===== config.mk =====
export PLATFORM = asap7
export DESIGN_NAME = la_scanctrl
export DESIGN_NICKNAME = d
export VERILOG_FILES = /design/src/rtl/la_scan_pkg.sv /design/src/rtl/la_scanmisr.sv /design/src/rtl/la_scanctrl.sv
export SDC_FILE = /design/constraint.sdc
export NUM_CORES = 1
export LEC_CHECK = 0
export ABC_AREA = 1
export ABC_CLOCK_PERIOD_IN_PS = 230
export BUFFER_PORTS_ARGS = -buffer_cell BUFx2_ASAP7_75t_R
export CAP_MARGIN = 25
export CORE_AREA = 1.2 1.2 6.4 6.6
export CORNER = BC
export CTS_CLUSTER_SIZE = 40
export DETAILED_ROUTE_END_ITERATION = 8
export DIE_AREA = 0 0 7.6 7.8
export MAX_ROUTING_LAYER = M5
export PLACE_DENSITY = 0.74
export SLEW_MARGIN = 10
export SYNTH_ARGS = -nofsm -noshare
export SYNTH_HDL_FRONTEND = slang
export SYNTH_SLANG_ARGS = --single-unit

===== constraint.sdc =====
# times in ps, capacitances in fF
create_clock -name clk -period 230 [get_ports clk]
set_clock_uncertainty 20 [all_clocks]
set_input_delay 23 -clock clk [delete_from_list [all_inputs] [get_ports clk]]
set_output_delay 23 -clock clk [all_outputs]
set_load 2 [all_outputs]

===== src/rtl/la_scan_pkg.sv =====
// Shared definitions for the scan controller: FSM state encoding and the
// response-compaction MISR polynomial and its update step.
package la_scan_pkg;

  typedef enum logic [2:0] {
    ST_IDLE    = 3'd0,
    ST_SHIFT   = 3'd1,
    ST_CAPTURE = 3'd2,
    ST_UNLOAD  = 3'd3,
    ST_DONE    = 3'd4
  } state_t;

  // x^16 + x^12 + x^3 + x + 1 (the x^16 term is implied by the shift-out)
  localparam logic [15:0] MISR_POLY = 16'h100B;

  function automatic logic [15:0] misr_next(input logic [15:0] sig, input logic din);
    misr_next = {sig[14:0], 1'b0} ^ (sig[15] ? MISR_POLY : 16'h0000) ^ {15'h0000, din};
  endfunction

endpackage


===== src/rtl/la_scanmisr.sv =====
// 16-bit multiple-input signature register compacting the unloaded scan
// response one bit per enabled cycle.
module la_scanmisr
  import la_scan_pkg::*;
(
  input  logic        i_clk,
  input  logic        i_reset,
  input  logic        i_clear,
  input  logic        i_en,
  input  logic        i_din,
  output logic [15:0] o_sig
);

  logic [15:0] r_sig;

  always_ff @(posedge i_clk) begin
    if (i_reset) begin
      r_sig <= 16'h0000;
    end else if (i_clear) begin
      r_sig <= 16'h0000;
    end else if (i_en) begin
      r_sig <= misr_next(r_sig, i_din);
    end
  end

  assign o_sig = r_sig;

endmodule


===== src/rtl/la_scanctrl.sv =====
// Scan-chain controller: load (SHIFT), capture, unload with optional
// load/unload overlap. Define LA_SCANCTRL_MISR_EN to add the signature output.
module la_scanctrl
  import la_scan_pkg::*;
#(
  parameter int CHAIN_LEN = 8,
  parameter int NCAPTURE  = 1,
  parameter     PROP      = "DEFAULT"
) (
  input  logic        clk,
  input  logic        reset,
  input  logic        start,
  input  logic        next,
  input  logic        sin,
  output logic        sin_ready,
  input  logic        so,
  output logic        se,
  output logic        si,
  output logic        sout,
  output logic        sout_valid,
  output logic        busy,
  output logic        done
`ifdef LA_SCANCTRL_MISR_EN
  ,
  output logic [15:0] signature
`endif
);

  localparam int CW = $clog2(CHAIN_LEN + 1);
  localparam logic [CW-1:0] CNT_ZERO = {CW{1'b0}};
  localparam logic [CW-1:0] CNT_ONE  = {{(CW-1){1'b0}}, 1'b1};
  localparam logic [CW-1:0] CNT_LAST = CW'(CHAIN_LEN - 1);
  localparam logic [3:0]    CAP_LAST = 4'(NCAPTURE - 1);

  state_t        r_state;
  logic [CW-1:0] r_cnt;
  logic [3:0]    r_cap_cnt;
  logic          r_se;
  logic          r_sin_ready;
  logic          r_sout_valid;
  logic          r_busy;
  logic          r_done;
  logic          w_unused_prop;

  // PROP is a pass-through technology tag with no effect on the logic.
  assign w_unused_prop = ^PROP;

  // Output flags are registered alongside the state so they change on the same edge.
  always_ff @(posedge clk) begin
    if (reset) begin
      r_state      <= ST_IDLE;
      r_cnt        <= CNT_ZERO;
      r_cap_cnt    <= 4'd0;
      r_se         <= 1'b0;
      r_sin_ready  <= 1'b0;
      r_sout_valid <= 1'b0;
      r_busy       <= 1'b0;
      r_done       <= 1'b0;
    end else begin
      case (r_state)
        ST_IDLE: begin
          if (start) begin
            r_state      <= ST_SHIFT;
            r_cnt        <= CNT_ZERO;
            r_se         <= 1'b1;
            r_sin_ready  <= 1'b1;
            r_sout_valid <= 1'b0;
            r_busy       <= 1'b1;
          end
        end
        ST_SHIFT: begin
          if (r_cnt == CNT_LAST) begin
            r_state      <= ST_CAPTURE;
            r_cnt        <= CNT_ZERO;
            r_cap_cnt    <= 4'd0;
            r_se         <= 1'b0;
            r_sin_ready  <= 1'b0;
            r_sout_valid <= 1'b0;
          end else begin
            r_cnt <= r_cnt + CNT_ONE;
          end
        end
        ST_CAPTURE: begin
          if (r_cap_cnt == CAP_LAST) begin
            r_cnt        <= CNT_ZERO;
            r_cap_cnt    <= 4'd0;
            r_se         <= 1'b1;
            r_sout_valid <= 1'b1;
            // A chained pattern reloads while the previous response unloads
            if (next) begin
              r_state     <= ST_SHIFT;
              r_sin_ready <= 1'b1;
            end else begin
              r_state     <= ST_UNLOAD;
              r_sin_ready <= 1'b0;
            end
          end else begin
            r_cap_cnt <= r_cap_cnt + 4'd1;
          end
        end
        ST_UNLOAD: begin
          if (r_cnt == CNT_LAST) begin
            r_state      <= ST_DONE;
            r_cnt        <= CNT_ZERO;
            r_se         <= 1'b0;
            r_sout_valid <= 1'b0;
            r_done       <= 1'b1;
          end else begin
            r_cnt <= r_cnt + CNT_ONE;
          end
        end
        ST_DONE: begin
          r_state <= ST_IDLE;
          r_cnt   <= CNT_ZERO;
          r_done  <= 1'b0;
          r_busy  <= 1'b0;
        end
        default: begin
          r_state      <= ST_IDLE;
          r_cnt        <= CNT_ZERO;
          r_cap_cnt    <= 4'd0;
          r_se         <= 1'b0;
          r_sin_ready  <= 1'b0;
          r_sout_valid <= 1'b0;
          r_busy       <= 1'b0;
          r_done       <= 1'b0;
        end
      endcase
    end
  end

  assign se         = r_se;
  assign sin_ready  = r_sin_ready;
  assign si         = r_sin_ready & sin;
  assign sout_valid = r_sout_valid;
  assign sout       = r_sout_valid & so;
  assign busy       = r_busy;
  assign done       = r_done;

`ifdef LA_SCANCTRL_MISR_EN
  logic w_misr_clear;

  assign w_misr_clear = (r_state == ST_IDLE) && start;

  la_scanmisr u_misr (
    .i_clk   (clk),
    .i_reset (reset),
    .i_clear (w_misr_clear),
    .i_en    (r_sout_valid),
    .i_din   (so),
    .o_sig   (signature)
  );
`endif

endmodule


==> impl_metrics.json, run 1 <==
{
  "cts_tree": "done",
  "htree_levels": 1,
  "maxCapViolations": 0,
  "crit_path_start": "r_state[0]",
  "period_minus_slack_ps": 201,
  "synthTopCellsByCount": "NAND2x1, NOR2x1, INVx1, DFFHQNx1, AOI21x1",
  "rrSetupSlack_ps": 29,
  "antenna_cells": 0,
  "setup_slack_ps": 29.0,
  "synth_top_area_share_pct": 32.0,
  "required_ps": 232,
  "holdWs_ps": 0.153,
  "cp.arrival_ps": 203,
  "r2r_start": "r_state[0]",
  "nNetsFinal": 149,
  "worstMarginPinSlew_ps": 61.9,
  "synthFlopType": "DFFHQNx1",
  "endpoint": "r_state[1]",
  "postRouteAntennaNets": 0,
  "syn_area_um2": 14.6,
  "clk_pin_slew_ps": 22,
  "synth_cells": 123,
  "grt.total_usage_pct": 6.82,
  "drive_above_1_share_pct": 28.2,
  "rows": 19,
  "crit_chain": "NAND2x2, NOR2x2, AOI21x1, BUFx3, AO21x1, AOI21x1",
  "critPathMaxStageDelay_ps": 58,
  "synth-seq-cells": 16,
  "fin_tns_setup_ps": 0,
  "grt_max_degree": 12,
  "max_freq_ghz": 4.98,
  "crit_buf_inv": 1,
  "status": "finished clean",
  "slew_headroom_pct": 80.7,
  "numClockSinks": 16,
  "cts-root-buf": "BUFx2",
  "start_util_pct": 55.5,
  "preCtsSetupSlack_ps": 31.2,
  "grt_pass1_vias": 950,
  "critical_path_depth": 6,
  "powerDensity_nw_per_um2": 15900,
  "synth-seq-area-share_pct": 32.0,
  "synth_warnings": 1,
  "hold_violations": 0,
  "crit_slowest_cell": "DFFHQNx1",
  "die_area_um2": 59.3,
  "async_flop_share_pct": 0,
  "avgSynthCellArea_um2": 0.119,
  "power_leakage_uw": 0.00994,
  "holdCritPathClass": "in2reg",
  "area_growth_pct": 16.7,
  "num_vias": 976,
  "path_delay_family": "flip-flops",
  "reg2reg_to": "r_state[1]",
  "portBuffers": 12,
  "coreArea_um2": 26.3,
  "setup_viol": 0,
  "rsz0062_at_grt": "false",
  "gp_congestion": 0.534,
  "synth_area_leaders": "DFFHQNx1, NAND2x1, NOR2x1",
  "cpMostUsedCell": "AOI21x1",
  "drc": 0,
  "cts_buffer_depth": 2,
  "num_io_pins": 13,
  "end_kind": "flip-flop",
  "overflow": 0,
  "cts_buffers": 3,
  "drtIter0Drc": 26,
  "die_w_um": 7.60,
  "synth_largest_area_cell": "DFFHQNx1",
  "reg2reg_depth": 6,
  "cp-start-kind": "flip-flop",
  "fin_crit_sh_pct": 87.4,
  "clock_latency_ps": 32,
  "synth_cell_types": 20,
  "worst-path-max-fanout": 10,
  "min_from": "reset",
  "detail_route.vias_per_cell": 5.42,
  "postCtsSetupRepairBufs": 0,
  "wl_per_cell_um": 1.30,
  "drtPass1Iterations": 2,
  "slew_violations": 0,
  "criticalPathCategory": "reg2reg",
  "dp_hpwl_um": 198,
  "grt_pass1_wl_um": 405,
  "die_h_um": 7.80,
  "irDropWorstVdd_uv": 5440,
  "synthesis.nets": 129,
  "routed_wl_um": 234
}
==> placed cells by master (no fill, tap or decap), types with 2 or more instances in the layout <==
master	netlist	final
NAND3x1	4	4
NAND2x1	18	18
NOR2x1	18	18
AOI21x1	11	11
INVx2	3	3
BUFx2	1	18
OAI21x1	2	2
AND2x2	4	4
DFFHQNx1	16	16
OA21x2	5	5
INVx1	17	17
NAND2x2	3	3
AND3x1	3	3
AO21x1	9	9
NOR2x2	3	3
BUFx3	0	3
==> flip-flops by register name (all words and copies together), names as in the netlist <==
signal,flops
sin_ready,1
r_cap_cnt,4
done,1
se,1
busy,1
r_state,3
sout_valid,1
r_cnt,4
==> kinds of logic after synthesis <==
logic type | synth area share [%]
AND/OR/NAND/NOR | 38.0
AO/OA/AOI/OAI | 21.3
buffers and inverters | 8.79
flip-flops | 32.0
==> worst reg2reg max path, delay by kind of cell, from the launching register on <==
family | cells | stage delay, ps
AO/OA/AOI/OAI | 3 | 56
buffers and inverters | 1 | 26
flip-flops | 1 | 58
AND/OR/NAND/NOR | 2 | 31
==> per-layer routing <==
metal	routed length, µm	global-route usage (%)	vias up	share of wire (%)
M2	85	10.2	511	36
M1	-	-	425	-
M4	12	1.65	11	5.1
M5	8	1.83	0	3.4
M6	0	-	0	0
M7	0	-	-	0
M3	127	11.7	29	54
==> where the power goes <==
| group | leakage, µW | internal [µW] | switching [µW] |
|---|---|---|---|
| Combinational | 0.00712 | 32.9 | 53.2 |
| Clock | 0.000217 | 28.1 | 35.0 |
| Sequential | 0.00261 | 114 | 7.25 |
==> worst min path at each step <==
stage	end	depth (start not counted)
after floorplan	r_cnt[0]	2
after global placement	r_cnt[1]	1
after detailed placement	r_cnt[3]	1
after CTS	se	3
after global routing	sout_valid	3
final	se	3
==> through the flow <==
stage                     utilization [%]  instances  power, µW  instance area, µm²
final                                64.7        180        270                17.0
after global routing                 64.7        180        279                17.0
after CTS                            64.7        180        271                17.0
after detailed placement             62.6        173        211                16.5
after global placement               62.6        173        210                16.5
after floorplan                         -        123        200                14.6
==> final cells by class <==
cell class / count / area [µm²]
sequential: 16 / 4.67
multi-input combinational: 84 / 8.65
tap: 38 / 1.11
fill: 148 / 9.29
clock buffer: 4 / 0.335
timing repair buffer: 18 / 1.36
inverter: 20 / 0.919
==> timing repair <==
action / 4_1_cts / 5_1_grt
setup endpoints to repair: 0 / 0
hold buffers: 3 / 0
resized for setup: 0 / 0
hold endpoints to repair: 8 / 0
Note: power is estimated with default switching activity, not from simulation.
==> run 2: changes to the inputs <==
- CAP_MARGIN: 25 -> 10
- CORE_AREA: 1.2 1.2 6.4 6.6 -> 1.2 1.2 5.9 7.2
- DIE_AREA: 0 0 7.6 7.8 -> 0 0 7.1 8.4
==> run 2 against run 1 <==
Net effect:
- the flow now finishes with violations (hold timing)
- worst hold slack got worse by 0.22 ps
- sequential cell count did not move
- non-clock buffer count is 2 lower
- clock-buffer cell count unchanged
- power decreased by 0.63%
- via count down 1.7%
- final area shrank 0.34%
- sequential power barely moved
- combinational power down 3.0%
- clock power about the same
- critical path depth unchanged
==> impl_metrics.json, run 2 (synthesis results as in run 1) <==
{
  "wl_m3_um": 124,
  "coreArea_um2": 26.3,
  "die_w_um": 7.10,
  "violations": "hold timing",
  "combPwrFrac_pct": 31.1,
  "p_sw_uw": 94.8,
  "grt.total_usage_pct": 6.83,
  "cts_buffers": 3,
  "portBuffers": 12,
  "cp-start-kind": "flip-flop",
  "status": "finished, violations left",
  "grt_pass1_wl_um": 402,
  "grt_pass1_vias": 987,
  "holdWs_ps": -0.0683,
  "wl_per_cell_um": 1.27,
  "gp_congestion": 0.539,
  "overflow": 0,
  "fin_crit_sh_pct": 88.1,
  "required_ps": 232,
  "htree_levels": 1,
  "drive_above_1_share_pct": 27.1,
  "setup_viol": 0,
  "final_cell_mix": "NOR2x1, NAND2x1, BUFx2",
  "wl_m4_um": 10,
  "nNetsFinal": 147,
  "min_from": "reset",
  "reg2reg_depth": 6,
  "num_io_pins": 13,
  "hold_violations": 2,
  "holdPathStages": 3,
  "num_vias": 959,
  "rows": 21,
  "detail_route.vias_per_cell": 5.27,
  "powerDensity_nw_per_um2": 15800,
  "top_regs": "r_cap_cnt (4), r_cnt (4), r_state (3)",
  "clock_latency_ps": 32,
  "area_growth_pct": 16.3,
  "postLayoutCellArea_um2": 17.0,
  "grt_max_degree": 12,
  "min_to": "se",
  "numClockSinks": 16,
  "die_area_um2": 59.6,
  "rrSetupSlack_ps": 27,
  "period_minus_slack_ps": 203,
  "drtPass1Iterations": 2,
  "holdCritPathClass": "in2reg",
  "rsz0062_at_grt": "false",
  "routed_wl_um": 231,
  "antenna_cells": 0,
  "cts-root-buf": "BUFx2",
  "clkPwrFrac_pct": 23.5,
  "clk_pin_slew_ps": 22,
  "drtIter0Drc": 8,
  "fillers": 154,
  "worstMarginPinSlew_ps": 72.0,
  "dp_hpwl_um": 192,
  "cts_tree": "done",
  "start_util_pct": 55.4,
  "die_h_um": 8.40,
  "cts_buffer_depth": 2,
  "r2r_start": "r_state[1]",
  "criticalPathCategory": "reg2reg",
  "internal_power_uw": 174,
  "place_area_um2": 16.4,
  "postRouteAntennaNets": 0,
  "swShare_pct": 35.3,
  "reg2reg_to": "r_state[0]",
  "wl_m2_um": 84,
  "irDropWorstVdd_uv": 6180,
  "slew_headroom_pct": 77.5,
  "max_freq_ghz": 4.93,
  "cp.arrival_ps": 205,
  "maxCapViolations": 0,
  "slew_violations": 0,
  "end_kind": "flip-flop",
  "drc": 0,
  "power_leakage_uw": 0.00966,
  "fin_tns_setup_ps": 0,
  "pwr-share-seq_pct": 45.5,
  "worst-path-max-fanout": 9
}
[run 2: power groups by stage]
stage | sequential (µW) | clock (µW) | combinational [µW]
floorplan | 123 | 0 | 76.4
global placement | 126 | 0 | 82.0
detailed placement | 126 | 0 | 82.8
CTS | 122 | 62.6 | 84.2
global route | 123 | 65.6 | 88.2
finish | 122 | 63.0 | 83.5
[run 2: worst max path at each step]
stage | startpoint | endpoint | slack [ps]
3_3_place_gp | r_state[1] | r_state[0] | 32
2_1_floorplan | r_state[2] | sin_ready | 44
6_report | r_state[1] | r_state[0] | 27
3_5_place_dp | r_state[2] | r_cnt[0] | 31
5_1_grt | r_state[1] | se | 21
4_1_cts | r_state[1] | r_state[0] | 28
[run 2: through the flow]
stage	power [µW]	instances	util, %	hold slack, ps	setup WS, ps
global route	277	182	64.5	0.306	20.6
floorplan	200	123	-	15.7	43.9
CTS	269	182	64.5	0.0726	27.7
finish	269	182	64.5	-0.0683	27.3
global placement	208	175	62.3	18.3	31.7
detailed placement	209	175	62.3	19.2	31.1
[run 2: cell type report]
| cell class | count | area (µm²) | area share (%) |
|---|---|---|---|
| multi-input combinational | 84 | 8.65 | 50.9 |
| sequential | 16 | 4.67 | 27.5 |
| tap | 42 | 1.22 | 7.22 |
| timing repair buffer | 16 | 1.18 | 6.96 |
| inverter | 20 | 0.919 | 5.41 |
| clock buffer | 4 | 0.335 | 1.98 |
[run 2: repair_timing]
item | 4_1_cts | 5_1_grt
endpoints found under the hold margin | 8 | 0
hold buffers | 3 | 0
setup buffers | 0 | 0
gates resized for setup | 0 | 0
[run 2: per-layer routing]
| layer | track usage (%) | part of all wire [%] |
|---|---|---|
| M2 | 10.3 | 36 |
| M3 | 11.5 | 54 |
| M4 | 1.26 | 4.3 |
| M5 | 2.32 | 4.8 |
| M6 | - | 0 |
| M7 | - | 0 |
[run 2: worst max-delay path, stage by stage (launching register included)]
cell      delay [ps]
DFFHQNx1          67
NAND2x1           23
NOR2x1            12
AOI21x1           21
BUFx3             25
NAND2x1           13
AOI21x1           10
==> run 3: changes to the inputs <==
--- a/config.mk
+++ b/config.mk
@@ -15,4 +15,5 @@
 export DETAILED_ROUTE_END_ITERATION = 8
 export DIE_AREA = 0 0 7.1 8.4
+export HOLD_SLACK_MARGIN = 3.0
 export MAX_ROUTING_LAYER = M5
 export PLACE_DENSITY = 0.74
--- a/constraint.sdc
+++ b/constraint.sdc
@@ -4,3 +4,3 @@
 set_input_delay 23 -clock clk [delete_from_list [all_inputs] [get_ports clk]]
 set_output_delay 23 -clock clk [all_outputs]
-set_load 2 [all_outputs]
+set_load 1 [all_outputs]
==> run 3 against run 2 <==
Net effect:
- the run now ends clean
- worst hold slack gained 7.0 ps
- sequential power is essentially flat
- sequential cell count is the same
- utilization grew 0.55 points
- critical path depth is the same
- final cell count grew 1.1%
- combinational power shrank 0.6%
- routed wire length grew 1.7%
- critical path type unchanged
- largest cell class unchanged
==> impl_metrics.json, run 3 (synthesis results as in run 1) <==
{
  "drtPass1Iterations": 2,
  "mostFrequentLayoutCell": "BUFx2",
  "grt_pass1_vias": 994,
  "cp.arrival_ps": 205,
  "die_area_um2": 59.6,
  "swShare_pct": 34.8,
  "grt.total_usage_pct": 6.93,
  "nNetsFinal": 149,
  "overflow": 0,
  "dp_hpwl_um": 192,
  "top_regs": "r_cap_cnt (4), r_cnt (4), r_state (3)",
  "holdPathStages": 4,
  "num_vias": 972,
  "portBuffers": 12,
  "gp_congestion": 0.539,
  "numClockSinks": 16,
  "maxCapViolations": 0,
  "htree_levels": 1,
  "period_minus_slack_ps": 202,
  "holdCritPathClass": "in2reg",
  "cts_buffer_depth": 2,
  "power_leakage_uw": 0.00975,
  "worst-path-max-fanout": 9,
  "wl_per_cell_um": 1.28,
  "drc": 0,
  "cts-root-buf": "BUFx2",
  "gr-usage-m2_pct": 10.5,
  "irDropWorstVdd_uv": 6110,
  "drtIter0Drc": 9,
  "use_m3_pct": 11.8,
  "setup_viol": 0,
  "num_io_pins": 13,
  "combPwrFrac_pct": 31.0,
  "end_kind": "flip-flop",
  "die_h_um": 8.40,
  "rows": 21,
  "required_ps": 233,
  "top_usage_layer": "M3",
  "cp-start-kind": "flip-flop",
  "final_cells": 184,
  "cts_resized": 0,
  "drive_above_1_share_pct": 28.2,
  "routed_wl_um": 235,
  "clkPwrFrac_pct": 23.4,
  "fin_tns_setup_ps": 0,
  "start_util_pct": 55.4,
  "coreArea_um2": 26.3,
  "slew_violations": 0,
  "place_inst": 175,
  "final_cell_mix": "BUFx2, NOR2x1, NAND2x1",
  "area_growth_pct": 17.3,
  "clk_pin_slew_ps": 22,
  "rsz0062_at_grt": "false",
  "worstMarginPinSlew_ps": 72.0,
  "detail_route.vias_per_cell": 5.28,
  "slew_headroom_pct": 77.5,
  "postCtsSetupRepairBufs": 0,
  "postRouteAntennaNets": 0,
  "holdWs_ps": 6.92,
  "antenna_cells": 0,
  "clock_latency_ps": 32,
  "max_freq_ghz": 4.94,
  "fin_crit_sh_pct": 88.0,
  "reg2reg_depth": 6,
  "status": "finished clean",
  "criticalPathCategory": "reg2reg",
  "grtUsagem4_pct": 1.26,
  "grt_max_degree": 10,
  "internal_power_uw": 175,
  "die_w_um": 7.10,
  "cts_buffers": 3,
  "powerDensity_nw_per_um2": 15600,
  "hold_violations": 0,
  "pwr-share-seq_pct": 45.7,
  "p_sw_uw": 93.3,
  "cts_tree": "done",
  "grt_pass1_wl_um": 405
}
==> run 3: cell count changes in the layout (fill, tap and decap cells not counted), sizes merged <==
cell,before,now
BUF,20,22
==> run 3: power by group through the flow <==
stage               registers (µW)  clock network (µW)  logic [µW]
global placement               126                   0        80.5
detailed placement             126                   0        81.3
CTS                            122                62.6        83.5
finish                         122                62.5        83.0
floorplan                      123                   0        74.9
global route                   123                65.9        87.6
==> run 3: what timing repair did <==
item                                    4_1_cts  5_1_grt
hold endpoints to repair                     10        0
hold buffers                                  5        0
endpoints found under the setup margin        0        0
==> run 3: final cells by class <==
type	instances	area, µm²
clock buffer	4	0.335
multi-input combinational	84	8.65
timing repair buffer	18	1.33
inverter	20	0.919
fill	155	9.21
sequential	16	4.67
tap	42	1.22
==> run 3: final timing paths <==
kind | startpoint | end | slack, ps
worst max register to register | r_state[1] | r_state[0] | 28
worst min-delay path | start | busy | 7
worst max-delay path | r_state[1] | r_state[0] | 28
worst min register to register | r_cnt[3] | r_cnt[3] | 19
==> run 3: through the flow <==
stage | worst slack, ps | util, % | area [µm²] | total power [µW]
floorplan | 43.9 | - | 14.6 | 198
global placement | 31.7 | 62.3 | 16.4 | 207
detailed placement | 31.1 | 62.3 | 16.4 | 208
CTS | 28.8 | 65.0 | 17.1 | 268
global route | 21.5 | 65.0 | 17.1 | 276
finish | 27.5 | 65.0 | 17.1 | 268
==> run 3: per-layer routing <==
| metal | up-vias | routed length, µm |
|---|---|---|
| M7 | - | 0 |
| M6 | 0 | 0 |
| M5 | 0 | 9 |
| M4 | 12 | 9 |
| M3 | 30 | 128 |
| M2 | 505 | 88 |
| M1 | 425 | - |
==> run 3: critical path: stages (launching register included) <==
cell	delay, ps
DFFHQNx1	67
NAND2x1	23
NOR2x1	12
AOI21x1	21
BUFx3	25
NAND2x1	13
AOI21x1	10
